<file path="src/rtl/mem_arbiter.sv">
// Shares one single-ported fixed-latency memory between the fetch and data ports.
// One access in flight; data port preferred, alternating on contention so fetch is never starved.
module mem_arbiter #(
  parameter int LATENCY = 4
) (
  input  logic        clk,
  input  logic        rst,
  input  logic        if_req,
  input  logic [15:0] if_addr,
  input  logic        if_flush,
  output logic        if_done,
  output logic [15:0] if_data,
  output logic        if_stall,
  input  logic        dm_req,
  input  logic        dm_wr,
  input  logic [15:0] dm_addr,
  input  logic [15:0] dm_wdata,
  output logic        dm_done,
  output logic [15:0] dm_rdata,
  output logic        dm_stall,
  output logic        mem_en,
  output logic        mem_wr,
  output logic [15:0] mem_addr,
  output logic [15:0] mem_wdata,
  input  logic [15:0] mem_rdata
);

  typedef enum logic [1:0] {IDLE, BUSY_I, BUSY_D} state_t;

  state_t     state, state_nx;
  logic [3:0] cnt;
  logic       last_d, cancel;
  logic       elig_i, elig_d, grant_i, grant_d, last_cyc;

  // A port is ignored during its own done cycle so a still-high request is not reissued.
  always_comb begin
    elig_i   = if_req & ~if_done;
    elig_d   = dm_req & ~dm_done;
    grant_d  = 1'b0;
    grant_i  = 1'b0;
    if (state == IDLE) begin
      grant_d = elig_d & (~elig_i | ~last_d);
      grant_i = elig_i & ~grant_d;
    end
    last_cyc = (state != IDLE) && (cnt == 4'd1);
    state_nx = state;
    if (grant_d)       state_nx = BUSY_D;
    else if (grant_i)  state_nx = BUSY_I;
    else if (last_cyc) state_nx = IDLE;
  end

  always_ff @(posedge clk or negedge rst) begin
    if (!rst) state <= IDLE;
    else      state <= state_nx;
  end

  always_ff @(posedge clk or negedge rst) begin
    if (!rst) begin
      cnt       <= 4'd0;
      last_d    <= 1'b0;
      cancel    <= 1'b0;
      if_done   <= 1'b0;
      dm_done   <= 1'b0;
      if_data   <= 16'h0000;
      dm_rdata  <= 16'h0000;
      mem_en    <= 1'b0;
      mem_wr    <= 1'b0;
      mem_addr  <= 16'h0000;
      mem_wdata <= 16'h0000;
    end else begin
      mem_en  <= grant_i | grant_d;
      if_done <= 1'b0;
      dm_done <= 1'b0;
      if (grant_i | grant_d) begin
        cnt      <= 4'(LATENCY);
        mem_addr <= grant_d ? dm_addr : if_addr;
        mem_wr   <= grant_d & dm_wr;
        if (grant_d) mem_wdata <= dm_wdata;
        last_d   <= grant_d;
        cancel   <= grant_i & if_flush;
      end else if (state != IDLE) begin
        cnt <= cnt - 4'd1;
        if (state == BUSY_I && !last_cyc && if_flush) cancel <= 1'b1;
        if (last_cyc) begin
          cancel <= 1'b0;
          // A redirect seen in the final busy cycle also kills the fetch result.
          if (state == BUSY_I && !(cancel | if_flush)) begin
            if_done <= 1'b1;
            if_data <= mem_rdata;
          end
          if (state == BUSY_D) begin
            dm_done <= 1'b1;
            if (!mem_wr) dm_rdata <= mem_rdata;
          end
        end
      end
    end
  end

  assign if_stall = if_req & ~if_done;
  assign dm_stall = dm_req & ~dm_done;

endmodule
</file>
<file path="config.mk">
export PLATFORM = asap7
export DESIGN_NAME = mem_arbiter
export DESIGN_NICKNAME = d
export VERILOG_FILES = /design/src/rtl/mem_arbiter.sv
export SDC_FILE = /design/constraint.sdc
export NUM_CORES = 1
export LEC_CHECK = 0
export BUFFER_PORTS_ARGS = -buffer_cell BUFx4_ASAP7_75t_R
export CORE_MARGIN = 1
export CORE_UTILIZATION = 46
export CORNER = BC
export DETAILED_ROUTE_END_ITERATION = 10
export HOLD_SLACK_MARGIN = 12.0
export PLACE_DENSITY = 0.79
export SETUP_SLACK_MARGIN = 5.0
export SLEW_MARGIN = 30
export SYNTH_ARGS = -nofsm -noshare
export SYNTH_HDL_FRONTEND = slang
export SYNTH_SLANG_ARGS = --single-unit
</file>
<file path="constraint.sdc">
# times in ps, capacitances in fF
create_clock -name clk -period 170 [get_ports clk]
set_clock_uncertainty 10 [all_clocks]
set_input_delay 25.5 -clock clk [delete_from_list [all_inputs] [get_ports clk]]
set_output_delay 25.5 -clock clk [all_outputs]
set_load 0.5 [all_outputs]
</file>
==> results of run 1 <==
## metrics by stage
| stage | instance area (µm²) | cells | utilization |
|---|---|---|---|
| after floorplan | 54.33 | 406 | - |
| after global placement | 71.18 | 629 | 0.6622 |
| after detailed placement | 71.18 | 629 | 0.6622 |
| after CTS | 84.72 | 789 | 0.7883 |
| after global routing | 89.00 | 839 | 0.8280 |
| final | 89.00 | 839 | 0.8280 |
## report_power, final
| group | leakage, nW | internal (mW) | switching, mW | total [mW] |
|---|---|---|---|---|
| Clock | 1.40 | 0.236 | 0.235 | 0.471 |
| Sequential | 8.94 | 1.11 | 0.137 | 1.25 |
| Combinational | 40.2 | 1.26 | 0.742 | 2.00 |
| Total | 50.5 | 2.61 | 1.11 | 3.72 |
## worst max-delay path, delay by kind of cell, from the launching register on
kind,cells,cell delay (ps)
buffers and inverters,1,18
AO/OA/AOI/OAI,1,13
flip-flops,1,60
AND/OR/NAND/NOR,3,71
## path summary, 6_finish.rpt
path	from	depth (start not counted)	slack, ps	to
setup / recovery	state[1]	5	-17	dm_rdata[11]
hold / removal	rst	5	15	mem_addr[7]
setup reg to reg	state[1]	5	-17	dm_rdata[11]
hold reg to reg	last_d	1	34	last_d
max in group asynchronous	rst	5	75	mem_addr[0]
min in group clk	dm_req	6	18	state[0]
## sequential cells by signal, indices dropped and copies added (netlist names)
name	cells
dm_done	1
mem_wdata	16
if_data	16
mem_addr	16
mem_wr	1
state	2
cancel	1
mem_en	1
cnt	4
last_d	1
dm_rdata	16
if_done	1
## timing repair
| item | 4_1_cts | 5_1_grt |
|---|---|---|
| setup buffers | 10 | 13 |
| gates cloned | 2 | 1 |
| endpoints found under the setup margin | 74 | 92 |
| gates resized for setup | 24 | 14 |
| pin swaps | 33 | 12 |
| hold buffers | 133 | 37 |
| hold endpoints to repair | 104 | 27 |
## Yosys cell counts (all sizes together) (2+ instances only)
library cell	number
AND2	19
AND3	18
AND4	4
AO21	49
AO22	2
AOI21	16
BUF	17
DFFASRHQN	76
INV	76
NAND2	6
NOR2	3
OA21	18
OA22	16
OAI21	6
## layout make-up
type	instances	area share
clock buffer	13	0.01786
clock inverter	2	0.001638
inverter	76	0.03899
multi-input combinational	163	0.1959
sequential	76	0.3237
tap	76	0.02490
tie	76	0.03735
timing repair buffer	357	0.3596
## logic make-up (layout without fill, tap and decap cells)
group | Yosys count | count (layout) | synth area share
buffers and inverters | 93 | 448 | 0.1032
and+or+nand+nor | 52 | 54 | 0.09885
xor gates and xnor gates | 2 | 2 | 0.006304
AOI/OAI and AO/OA | 107 | 107 | 0.2246
other | 1 | 76 | 0.0008596
DFF | 76 | 76 | 0.5662
## routing by layer
layer | track usage | wire length, µm
M7 | 0 | 0
M6 | 0 | 0
M5 | 0.05250 | 101
M4 | 0.04219 | 169
M3 | 0.2316 | 759
M2 | 0.2117 | 423
==> results, run 1 <==
- The maximum ir drop on the vdd rail is 19.58 mV.
- The hold violation total from the final report was 0.
- The required time at the worst-slack endpoint is 196 ps.
- From bottom edge to top edge, the die measures 12.52 µm.
- Setup repair after global routing could not meet its margin everywhere.
- For this run, the slowest stage of the critical path takes 60 ps.
- The count of nets left with antenna violations once routing finished came out at 0.
- At the pin with the least slew margin, the transition time is 135.1 ps.
- The relative area change from synthesis to final layout is 74.90%.
- After clock tree synthesis, the clock-pin slew on the worst setup and hold paths is 28 ps.
- Across all setup checks in the final design, the least slack found is -16.65 ps.
- Clock latency on the worst-skew pair, taken at its later pin, is 48 ps.
- The number of antenna diodes in the final layout is 0.
- For this run, the number of Yosys warnings is 1.
- Counting I/O delays and the setup requirement, the final critical path takes 186.7 ps.
- The final routed wirelength across all metal layers is 1453 µm.
- The count of filler cells inserted in the layout is 433.
- By startpoint and endpoint, the worst setup path is classified as flop to flop.
- The total overflow left after global routing is 0.
- The first global-routing pass estimated 2138 µm of wire.
- Routability-driven placement finished with a final weighted congestion of 0.5456.
- The checks that failed: setup timing.
- The floorplan has 38 rows.
- The cell type of the slowest stage on the worst timing path is DFFASRHQNx1_ASAP7_75t_R.
- STA puts the critical path data arrival time at 212 ps.
- Sorting the synthesized cells by area gives the leading types as DFFASRHQNx1_ASAP7_75t_R 57%, AO21x1_ASAP7_75t_R 6.7%, INVx1_ASAP7_75t_R 6.3%.
- The storage element area is 28.81 µm².
- The ratio of routed vias to standard cells is 5.763.
- Setup violations remaining at the end of the flow were counted as 76.
- The count of maximum capacitance violations is 0.
- The type of the most critical hold path is input port to asynchronous set/reset pin.
- The prevailing post-synth register cell is DFFASRHQNx1_ASAP7_75t_R.
- The synthesized area divided by synthesized cell count is 0.1537 µm².
- Of the synthesized area, sequential elements account for 0.5662.
- The number of search-and-repair iterations in the first detailed-routing pass is 5.
- In the global route stage, overall resource usage came out at 0.1094.
- For this design the static power due to leakage is 50.54 nW.
- Of all cell types, the one taking the most synthesized area is DFFASRHQNx1_ASAP7_75t_R.
- The relative max-transition margin is 0.5777.
- The worst-path maximum fanout is 11.
- TritonCTS built the clock tree.
- The share of flip-flops with an asynchronous set or reset after synthesis is 1.000.
- The kind of end point of the critical path is a flop.
- The most common cell after layout, fill and taps aside is BUFx2_ASAP7_75t_R.
- The synthesized design contains 76 register bits.
- Once detailed placement completed, the half-perimeter wirelength came to 870.6 µm.
- The gate count of the mapped netlist is 331.
- The netlist uses 26 different library cells.
- Power comes to 3.722 mW.
- Timing analysis after detailed placement gives a worst setup slack of -23.41 ps.
- In the final layout, the multi-input gates occupy 17.44 µm².
- The tree is rooted in a BUFx2_ASAP7_75t_R.
- The power per cell area is 41820 nW/µm².
- In this run the deepest clock path goes through 2 buffers.
- The sum of negative setup slack is -822.7 ps.
- In the routed design, unresolved DRC markers number 0.
- The starting utilization of the core area is 0.4734.
- The share of synthesized area in the top cell type comes to 0.5662.
- The number of DRC markers after the initial detailed-route iteration is 82.
- The final route contains 4835 vias.
- For this design the top-level I/O count stands at 140.
- From left edge to right edge, the die measures 12.52 µm.
- The critical path goes through NAND2x2, AND5x2, BUFx6f, AND3x1, AO21x2.
- The share of post-route cells with drive strength above 1 is 0.5937.
- Clock tree synthesis inserted a total of 9 buffers.
- The run finished, with violations left.
- Entering global routing, the biggest net connects 38 pins.
- The total number of clock tree sinks is 76.
- The final net count is 829.
- The total count of max-transition violations in the final report is 0.
- The library cells used most frequently in the layout, excluding fill and tap cells, are 179 x BUFx2_ASAP7_75t_R, 131 x BUFx4_ASAP7_75t_R, 76 x DFFASRHQNx1_ASAP7_75t_R, 76 x TIEHIx1_ASAP7_75t_R, 71 x INVx1_ASAP7_75t_R.
- During placement, the flow inserted port buffers numbering 139.
- The kind of start point of the critical path is a flop.
- The core region is 107.5 µm².
- The H-tree was split into 3 levels.
- The area of the die is 156.7 µm².
- The routed length per instance is 1.732 µm.
- Final hold analysis gives a worst-case slack of 15.31 ps.
- The via count of the first global-routing pass is 4607.
- The achievable frequency is 5358 MHz.
- The post-synthesis instance area is 50.88 µm².
- The ratio of final minimum period to clock period is 1.098.
Power figures use the tool's default switching activity.
==> run 2, diff against run 1 <==
Settings changed: SETUP_SLACK_MARGIN 5.0 to 50.0.
==> run 2 against run 1 <==
Effect of this change: largest cell class unchanged; utilization is 3.7 points higher; largest power group unchanged; the flow still finishes with violations (setup timing); sequential power about the same; setup slack worse by 1.5 ps.
==> results, run 2 (synthesis results as in run 1) <==
- The run finished, with violations left.
- The final reports fail on setup timing.
- The maximum level of the CTS H-tree is 3 (unchanged).
- The ratio of final minimum period to clock period is 1.107 (+0.008730).
- The worst-path maximum fanout was 12 (+1).
- The starting utilization of the core area is 0.4734 (unchanged).
- The arrival time at the worst endpoint came to 220 ps (+8 ps).
- The final critical-path setup slack is -18.14 ps (-1.484 ps).
- The sum of negative setup slack is -1034 ps (-211.6 ps).
- The number of primary I/O pins is 140 (unchanged).
- The static leakage is 54.17 nW (+7.2%).
- The routed length per instance is 1.848 µm (+6.7%).
- The achievable frequency is 5315 MHz (-0.79%).
- The total count of max-transition violations in the final report came to 0 (unchanged).
- The routed length on M4 is 182 µm (+7.7%).
- The chip width is 12.52 µm (unchanged).
- The relative max-transition margin is 0.6662 (+0.08852).
- The worst hold path belongs to the class input port to asynchronous set/reset pin.
- The library cell used most frequently in the layout, excluding fill and tap cells, is BUFx2_ASAP7_75t_R.
- The number of nets still failing antenna checks after routing came to 0 (unchanged).
- The number of vias in the routed layout is 5115 (+5.8%).
- The logic gate share of total power is 0.580 (+0.043).
- The worst setup path category is flop to flop.
- The TritonCTS clock tree is built.
- STA classifies the critical path startpoint as a flop.
- The kind of end point of the critical path is a flop.
- The post-layout utilization of the core was 0.8652 (+0.03717).
- The power per cell area is 42560 nW/µm² (+1.8%).
- The pin slew with the least headroom to its limit came to 106.8 ps (-28.33 ps).
- The via count of the first global-routing pass is 4950 (+7.4%).
- The clock edge transition at the registers on the reported setup and hold paths was 29 ps (about the same).
- The required time at the worst-slack endpoint came to 202 ps (+6 ps).
- The first-pass GRT wire length is 2311 µm (+8.1%).
- The number of setup violations in the final report is 76 (unchanged).
- The area of the die is 156.7 µm² (unchanged).
- The number of buffers created by CTS is 9 (unchanged).
- The total number of clock tree sinks came to 76 (unchanged).
- The final routed wirelength across all metal layers was 1619 µm (+11%).
- The library cell used as clock root buffer is BUFx2_ASAP7_75t_R.
- The detailed placement HPWL came to 874.5 µm (+0.45%).
- The number of DRC markers after the initial detailed-route iteration is 77 (-6.1%).
- The number of cells on the worst reg-to-reg path is 6 (+1).
- The last weighted congestion value of the routability-driven placer came to 0.5524 (+1.2%).
- The number of placement rows is 38 (unchanged).
- The clock latency on the worst-skew pair came to 47 ps (about the same).
- The final critical delay including setup and external delays came to 188.1 ps (+1.484 ps).
- The ratio of routed vias to standard cells is 5.839 (+1.3%).
- The share of post-route cells with drive strength above 1 came to 0.6213 (+0.02754).
- The number of antenna repair diodes was 0 (unchanged).
- The final net count was 866 (+4.5%).
- The length of routed wiring on M2 came to 455 µm (+7.6%).
- The M3 layer wire length in the routed design is 888 µm (+17%).
- The clock network fraction of design power was 0.103 (-0.024).
- The power dissipated by switching net loads is 1.245 mW (+12%).
- Setup repair after global routing could not meet its margin everywhere.
- The portion of total power attributed to sequential cells came to 0.317 (-0.019).
- The post-detailed-route DRC marker count is 0 (unchanged).
- The hold violation total from the final report came to 0 (unchanged).
- The internal cell power is 2.713 mW (+4.0%).
- The total congestion overflow after global routing is 0 (unchanged).
- The maximum number of pins on one net before global-route repair came to 33 (-13%).
- The top cell types in the final layout, fill and taps aside, are 179 x BUFx2_ASAP7_75t_R, 76 x DFFASRHQNx1_ASAP7_75t_R, 76 x TIEHIx1_ASAP7_75t_R.
- The worst-case clock buffer depth is 2 (unchanged).
- The total routing resource utilization after global routing is 0.1179 (+0.008478).
- The maximum ir drop on the vdd rail came to 21.18 mV (+8.2%).
- The total of buffers placed on input and output ports was 139 (unchanged).
- The die height came to 12.52 µm (unchanged).
- The number of search-and-repair iterations in the first detailed-routing pass is 3 (-2).
- The area growth from synthesis to layout is 82.75%.
- The switching share of power was 0.3146 (+0.01517).
- The count of maximum capacitance violations is 0 (unchanged).
- The area inside the core boundary came to 107.5 µm² (unchanged).
run 2: worst paths after layout:
| kind | start | end | slack (ps) |
|---|---|---|---|
| hold reg to reg | last_d | last_d | 35 |
| min in group clk | if_req | last_d | 16 |
| hold / removal | rst | if_data[14] | 14 |
| setup / recovery | state[1] | mem_wdata[6] | -18 |
| max in group asynchronous | rst | mem_wdata[5] | 84 |
| setup reg to reg | state[1] | mem_wdata[6] | -18 |
run 2: per-layer routing:
metal  up-vias  part of all wire  global-route usage
M1        1910                 -                   -
M2        2715              0.28              0.2243
M5           0             0.057             0.05170
M6           0                 0                   0
M7           -                 0                   0
M3         387              0.55              0.2613
M4         103              0.11             0.03880
run 2: repair_timing:
action / in CTS / in global routing
gates cloned: 3 / 3
hold buffers: 139 / 30
endpoints found under the setup margin: 146 / 146
pin swaps: 16 / 8
setup buffers: 39 / 19
endpoints found under the hold margin: 140 / 23
resized for setup: 94 / 21
run 2: final cells by class:
cell class | count | area, µm²
repair buffers | 393 | 36.36
multi-input cells | 162 | 17.19
clock inverters | 3 | 0.2333
clock buffers | 12 | 1.196
repair inverters | 2 | 0.1312
fillers | 382 | 14.49
inverters | 76 | 3.528
tie cells | 76 | 3.324
flip-flops and latches | 76 | 28.81
well taps | 76 | 2.216
run 2: critical path, cell delays in order, from the launching register on:
cell and delay, ps:
DFFASRHQNx1_ASAP7_75t_R 47, BUFx3_ASAP7_75t_R 18, AND4x1_ASAP7_75t_R 25, OAI21x1_ASAP7_75t_R 23
BUFx6f_ASAP7_75t_R 24, AND2x2_ASAP7_75t_R 17, AO21x1_ASAP7_75t_R 16
run 2: power by group through the flow:
stage	combinational, mW	clock, mW	sequential (mW)
after floorplan	1.02	0	1.26
after global placement	1.67	0	1.28
after detailed placement	1.69	0	1.29
after CTS	2.08	0.403	1.24
after global routing	2.39	0.426	1.27
final	2.30	0.407	1.25
run 2: per-stage QoR:
step	power [mW]	setup slack [ps]	hold WS (ps)	cell area, µm²	std cells
2_1_floorplan	2.280	-11.98	-1.404	54.41	406
3_3_place_gp	2.952	-11.74	27.32	71.33	628
3_5_place_dp	2.979	-14.24	27.57	71.33	628
4_1_cts	3.721	-13.72	-2.687	88.33	824
5_1_grt	4.084	-23.22	13.52	92.99	876
6_report	3.958	-18.14	14.45	92.99	876
==> run 3, diff against run 2 <==
Settings changed: CORE_UTILIZATION 46 to 50, PLACE_DENSITY 0.79 to 0.81.
Clock period 170 ps to 190 ps, I/O delays scaled along.
==> run 3 against run 2 <==
Effect of this change: the flow still finishes with violations (setup timing); via count grew 11%; combinational power shrank 5%; die area shrank 6.7%; maximum frequency shrank 3.8%; cell area grew 1.3%; final cell count grew 0.11%; count of clock-buffer cells in the layout is the same; flip-flop and latch count is the same; clock power shrank 6.9%; utilization grew 7.4 points; register-to-register slack gained 13 ps; critical path depth grew 1; largest cell class unchanged; largest power group unchanged.
==> results, run 3 (synthesis results as in run 1) <==
- The run finished, with violations left.
- The checks that failed: setup timing.
- The count of filler cells inserted in the layout is 238 (-38%).
- The number of setup violations in the final report is 50 (-34%).
- The critical path depth is 7 (+1).
- The highest metal layer carrying signal wires in the routed design is M5.
- The ratio of final minimum period to clock period is 1.029 (-0.07786).
- The clock edge transition at the registers on the reported setup and hold paths is 31 ps (+2 ps).
- The length of routed wiring on M2 is 543 µm (+19%).
- The maximum level of the CTS H-tree is 3 (unchanged).
- The post-detailed-placement cell area came to 69.78 µm² (-2.2%).
- The largest stage delay on the critical path came to 53 ps (+7 ps).
- The routed length on M4 is 277 µm (+52%).
- The final critical delay including setup and external delays is 195.5 ps (+7.340 ps).
- The achievable frequency is 5116 MHz (-3.8%).
- The M3 layer wire length in the routed design is 1084 µm (+22%).
- The worst-path maximum fanout is 7 (-5).
- The worst register-to-register path begins at dm_done.
- The clock latency on the worst-skew pair is 49 ps (+3 ps).
- The number of cells on the worst reg-to-reg path is 7 (+1).
- The number of nets still failing antenna checks after routing is 0 (unchanged).
- The via count of the first global-routing pass came to 5125 (+3.5%).
- The total of buffers placed on input and output ports is 139 (unchanged).
- The required time at the worst-slack endpoint came to 215 ps (+13 ps).
- STA classifies the critical path startpoint as a flop.
- The total congestion overflow after global routing is 0 (unchanged).
- The final net count came to 869 (+0.35%).
- The number of vias in the routed layout was 5670 (+11%).
- The number of search-and-repair iterations in the first detailed-routing pass is 4 (+1).
- In this run the worst hold path is classified as input port to flop.
- The worst-case clock buffer depth came to 2 (unchanged).
- The count of maximum capacitance violations was 0 (unchanged).
- The register-to-register setup slack is -5 ps (+13 ps).
- The final routed wirelength across all metal layers is 2044 µm (+26%).
- The die height came to 12.09 µm (-3.4%).
- The power per cell area is 39520 nW/µm² (-7.1%).
- The post-detailed-route DRC marker count came to 0 (unchanged).
- Walking the worst path, the cells encountered are BUFx3, AND4x1, OAI21x1, BUFx6f, BUFx6f, OA22x2, OA21x2.
- The kind of end point of the critical path is a flop.
- The endpoint identified for the worst register-to-register timing path is mem_addr[6].
- The most prevalent standard cell on the critical path is BUFx6f_ASAP7_75t_R.
- The number of primary I/O pins is 140 (unchanged).
- The number of placement rows is 37 (-2.6%).
- The first-pass GRT wire length is 2526 µm (+9.3%).
- The count of placed standard cells in the final layout, fillers left out was 877 (+0.11%).
- The pin slew with the least headroom to its limit came to 191.3 ps (+84.45 ps).
- The chip width came to 12.09 µm (-3.4%).
- Leaving out fill and tap cells, the most frequent cell in the layout is BUFx2_ASAP7_75t_R.
- The maximum ir drop on the vdd rail was 16.95 mV (-20%).
- The placed cell count is 613 (-2.4%).
- The maximum number of pins on one net before global-route repair was 54 (+64%).
- The hold violation total from the final report is 0 (unchanged).
- The TritonCTS clock tree is built.
- The share of post-route cells with drive strength above 1 came to 0.6252 (+0.003906).
- The total number of clock tree sinks is 76 (unchanged).
- The final cell area excluding filler cells is 94.25 µm² (+1.3%).
- The endpoint of the most critical setup path is mem_addr[6].
- The starting utilization of the core area was 0.5071 (+0.03371).
- The arrival time at the worst endpoint is 220 ps (about the same).
- The ratio of routed vias to standard cells came to 6.465 (+11%).
- The relative area change from synthesis to final layout is 85.22%.
- The number of antenna repair diodes is 0 (unchanged).
- Setup repair after global routing could not meet its margin everywhere.
- The critical path in this run is classified as flop to flop.
- The area inside the core boundary is 100.3 µm² (-6.6%).
- The number of DRC markers after the initial detailed-route iteration is 110 (+43%).
- The cell type of the slowest stage on the worst timing path is DFFASRHQNx1_ASAP7_75t_R.
- The routed length per instance came to 2.331 µm (+26%).
- The area of the die is 146.1 µm² (-6.7%).
- The static leakage was 56.02 nW (+3.4%).
- The detailed placement HPWL is 855.1 µm (-2.2%).
- The number of buffers created by CTS is 9 (unchanged).
- The final critical-path setup slack is -5.476 ps (+12.66 ps).
- Broken down by cell family, the worst path's largest delay share belongs to buffers and inverters.
- The last weighted congestion value of the routability-driven placer is 0.5495 (-0.52%).
- The critical path buffer and inverter count is 3 (+1).
- The library cell used as clock root buffer is BUFx2_ASAP7_75t_R.
- In the layout the commonest cells are 180 x BUFx2_ASAP7_75t_R, 76 x DFFASRHQNx1_ASAP7_75t_R, 76 x TIEHIx1_ASAP7_75t_R.
- In this run the worst setup path begins at dm_done.
- The relative max-transition margin was 0.4023 (-0.2639).
- The total design power was 3.724 mW (-5.9%).
- The total routing resource utilization after global routing is 0.1353 (+0.01740).
- The post-layout utilization of the core is 0.9393 (+0.07410).
- The sum of negative setup slack is -116.5 ps (+917.8 ps).
- The total count of max-transition violations in the final report is 0 (unchanged).
## run 3: area by class of cell
type	count	area (µm²)	area share
Clock buffer	12	1.239	0.01315
Clock inverter	3	0.2333	0.002475
Inverter	76	3.630	0.03852
Multi-Input combinational cell	164	17.93	0.1903
Sequential cell	76	28.81	0.3057
Tap cell	74	2.158	0.02290
Tie cell	76	3.324	0.03527
Timing Repair Buffer	394	36.79	0.3903
Timing Repair inverter	2	0.1312	0.001392
## run 3: how the worst min path moves through the flow
| stage | from | endpoint | slack (ps) | depth (start not counted) |
|---|---|---|---|---|
| 2_1_floorplan | rst | cancel | 2 | 0 |
| 3_3_place_gp | last_d | last_d | 33 | 1 |
| 3_5_place_dp | last_d | last_d | 33 | 1 |
| 4_1_cts | if_addr[13] | mem_addr[13] | -0.6 | 3 |
| 5_1_grt | dm_addr[4] | mem_addr[4] | 18 | 5 |
| 6_report | dm_wdata[3] | mem_wdata[3] | 21 | 5 |
## run 3: power breakdown
group	internal [mW]	leakage [nW]	total, mW	switching (mW)
sequential	0.996	8.94	1.16	0.159
clock	0.156	1.09	0.379	0.223
combinational	1.34	46.0	2.19	0.854
total	2.49	56.0	3.72	1.24
## run 3: metal layers
layer | up-vias | global-route usage
M2 | 2936 | 0.2637
M6 | 0 | 0
M7 | - | 0
M3 | 662 | 0.3061
M4 | 148 | 0.03837
M5 | 0 | 0.05059
M1 | 1924 | -
## run 3: repair_timing
action / 4_1_cts / 5_1_grt
gates cloned: 9 / 3
pin swaps: 13 / 25
hold endpoints to repair: 144 / 25
setup buffers: 45 / 21
hold buffers: 137 / 34
gates resized for setup: 103 / 39
setup endpoints to repair: 146 / 146
## run 3: per-stage QoR
stage | hold slack (ps) | worst slack [ps]
3_3_place_gp | 32.61 | -8.895
3_5_place_dp | 33.26 | -12.94
2_1_floorplan | 1.597 | 8.022
4_1_cts | -0.6222 | 9.278
5_1_grt | 18.48 | -6.620
6_report | 20.76 | -5.476
## run 3: worst register-to-register path, stage by stage (launching register included)
cell	delay, ps
DFFASRHQNx1_ASAP7_75t_R	53
BUFx3_ASAP7_75t_R	20
AND4x1_ASAP7_75t_R	15
OAI21x1_ASAP7_75t_R	8
BUFx6f_ASAP7_75t_R	21
BUFx6f_ASAP7_75t_R	19
OA22x2_ASAP7_75t_R	17
OA21x2_ASAP7_75t_R	17
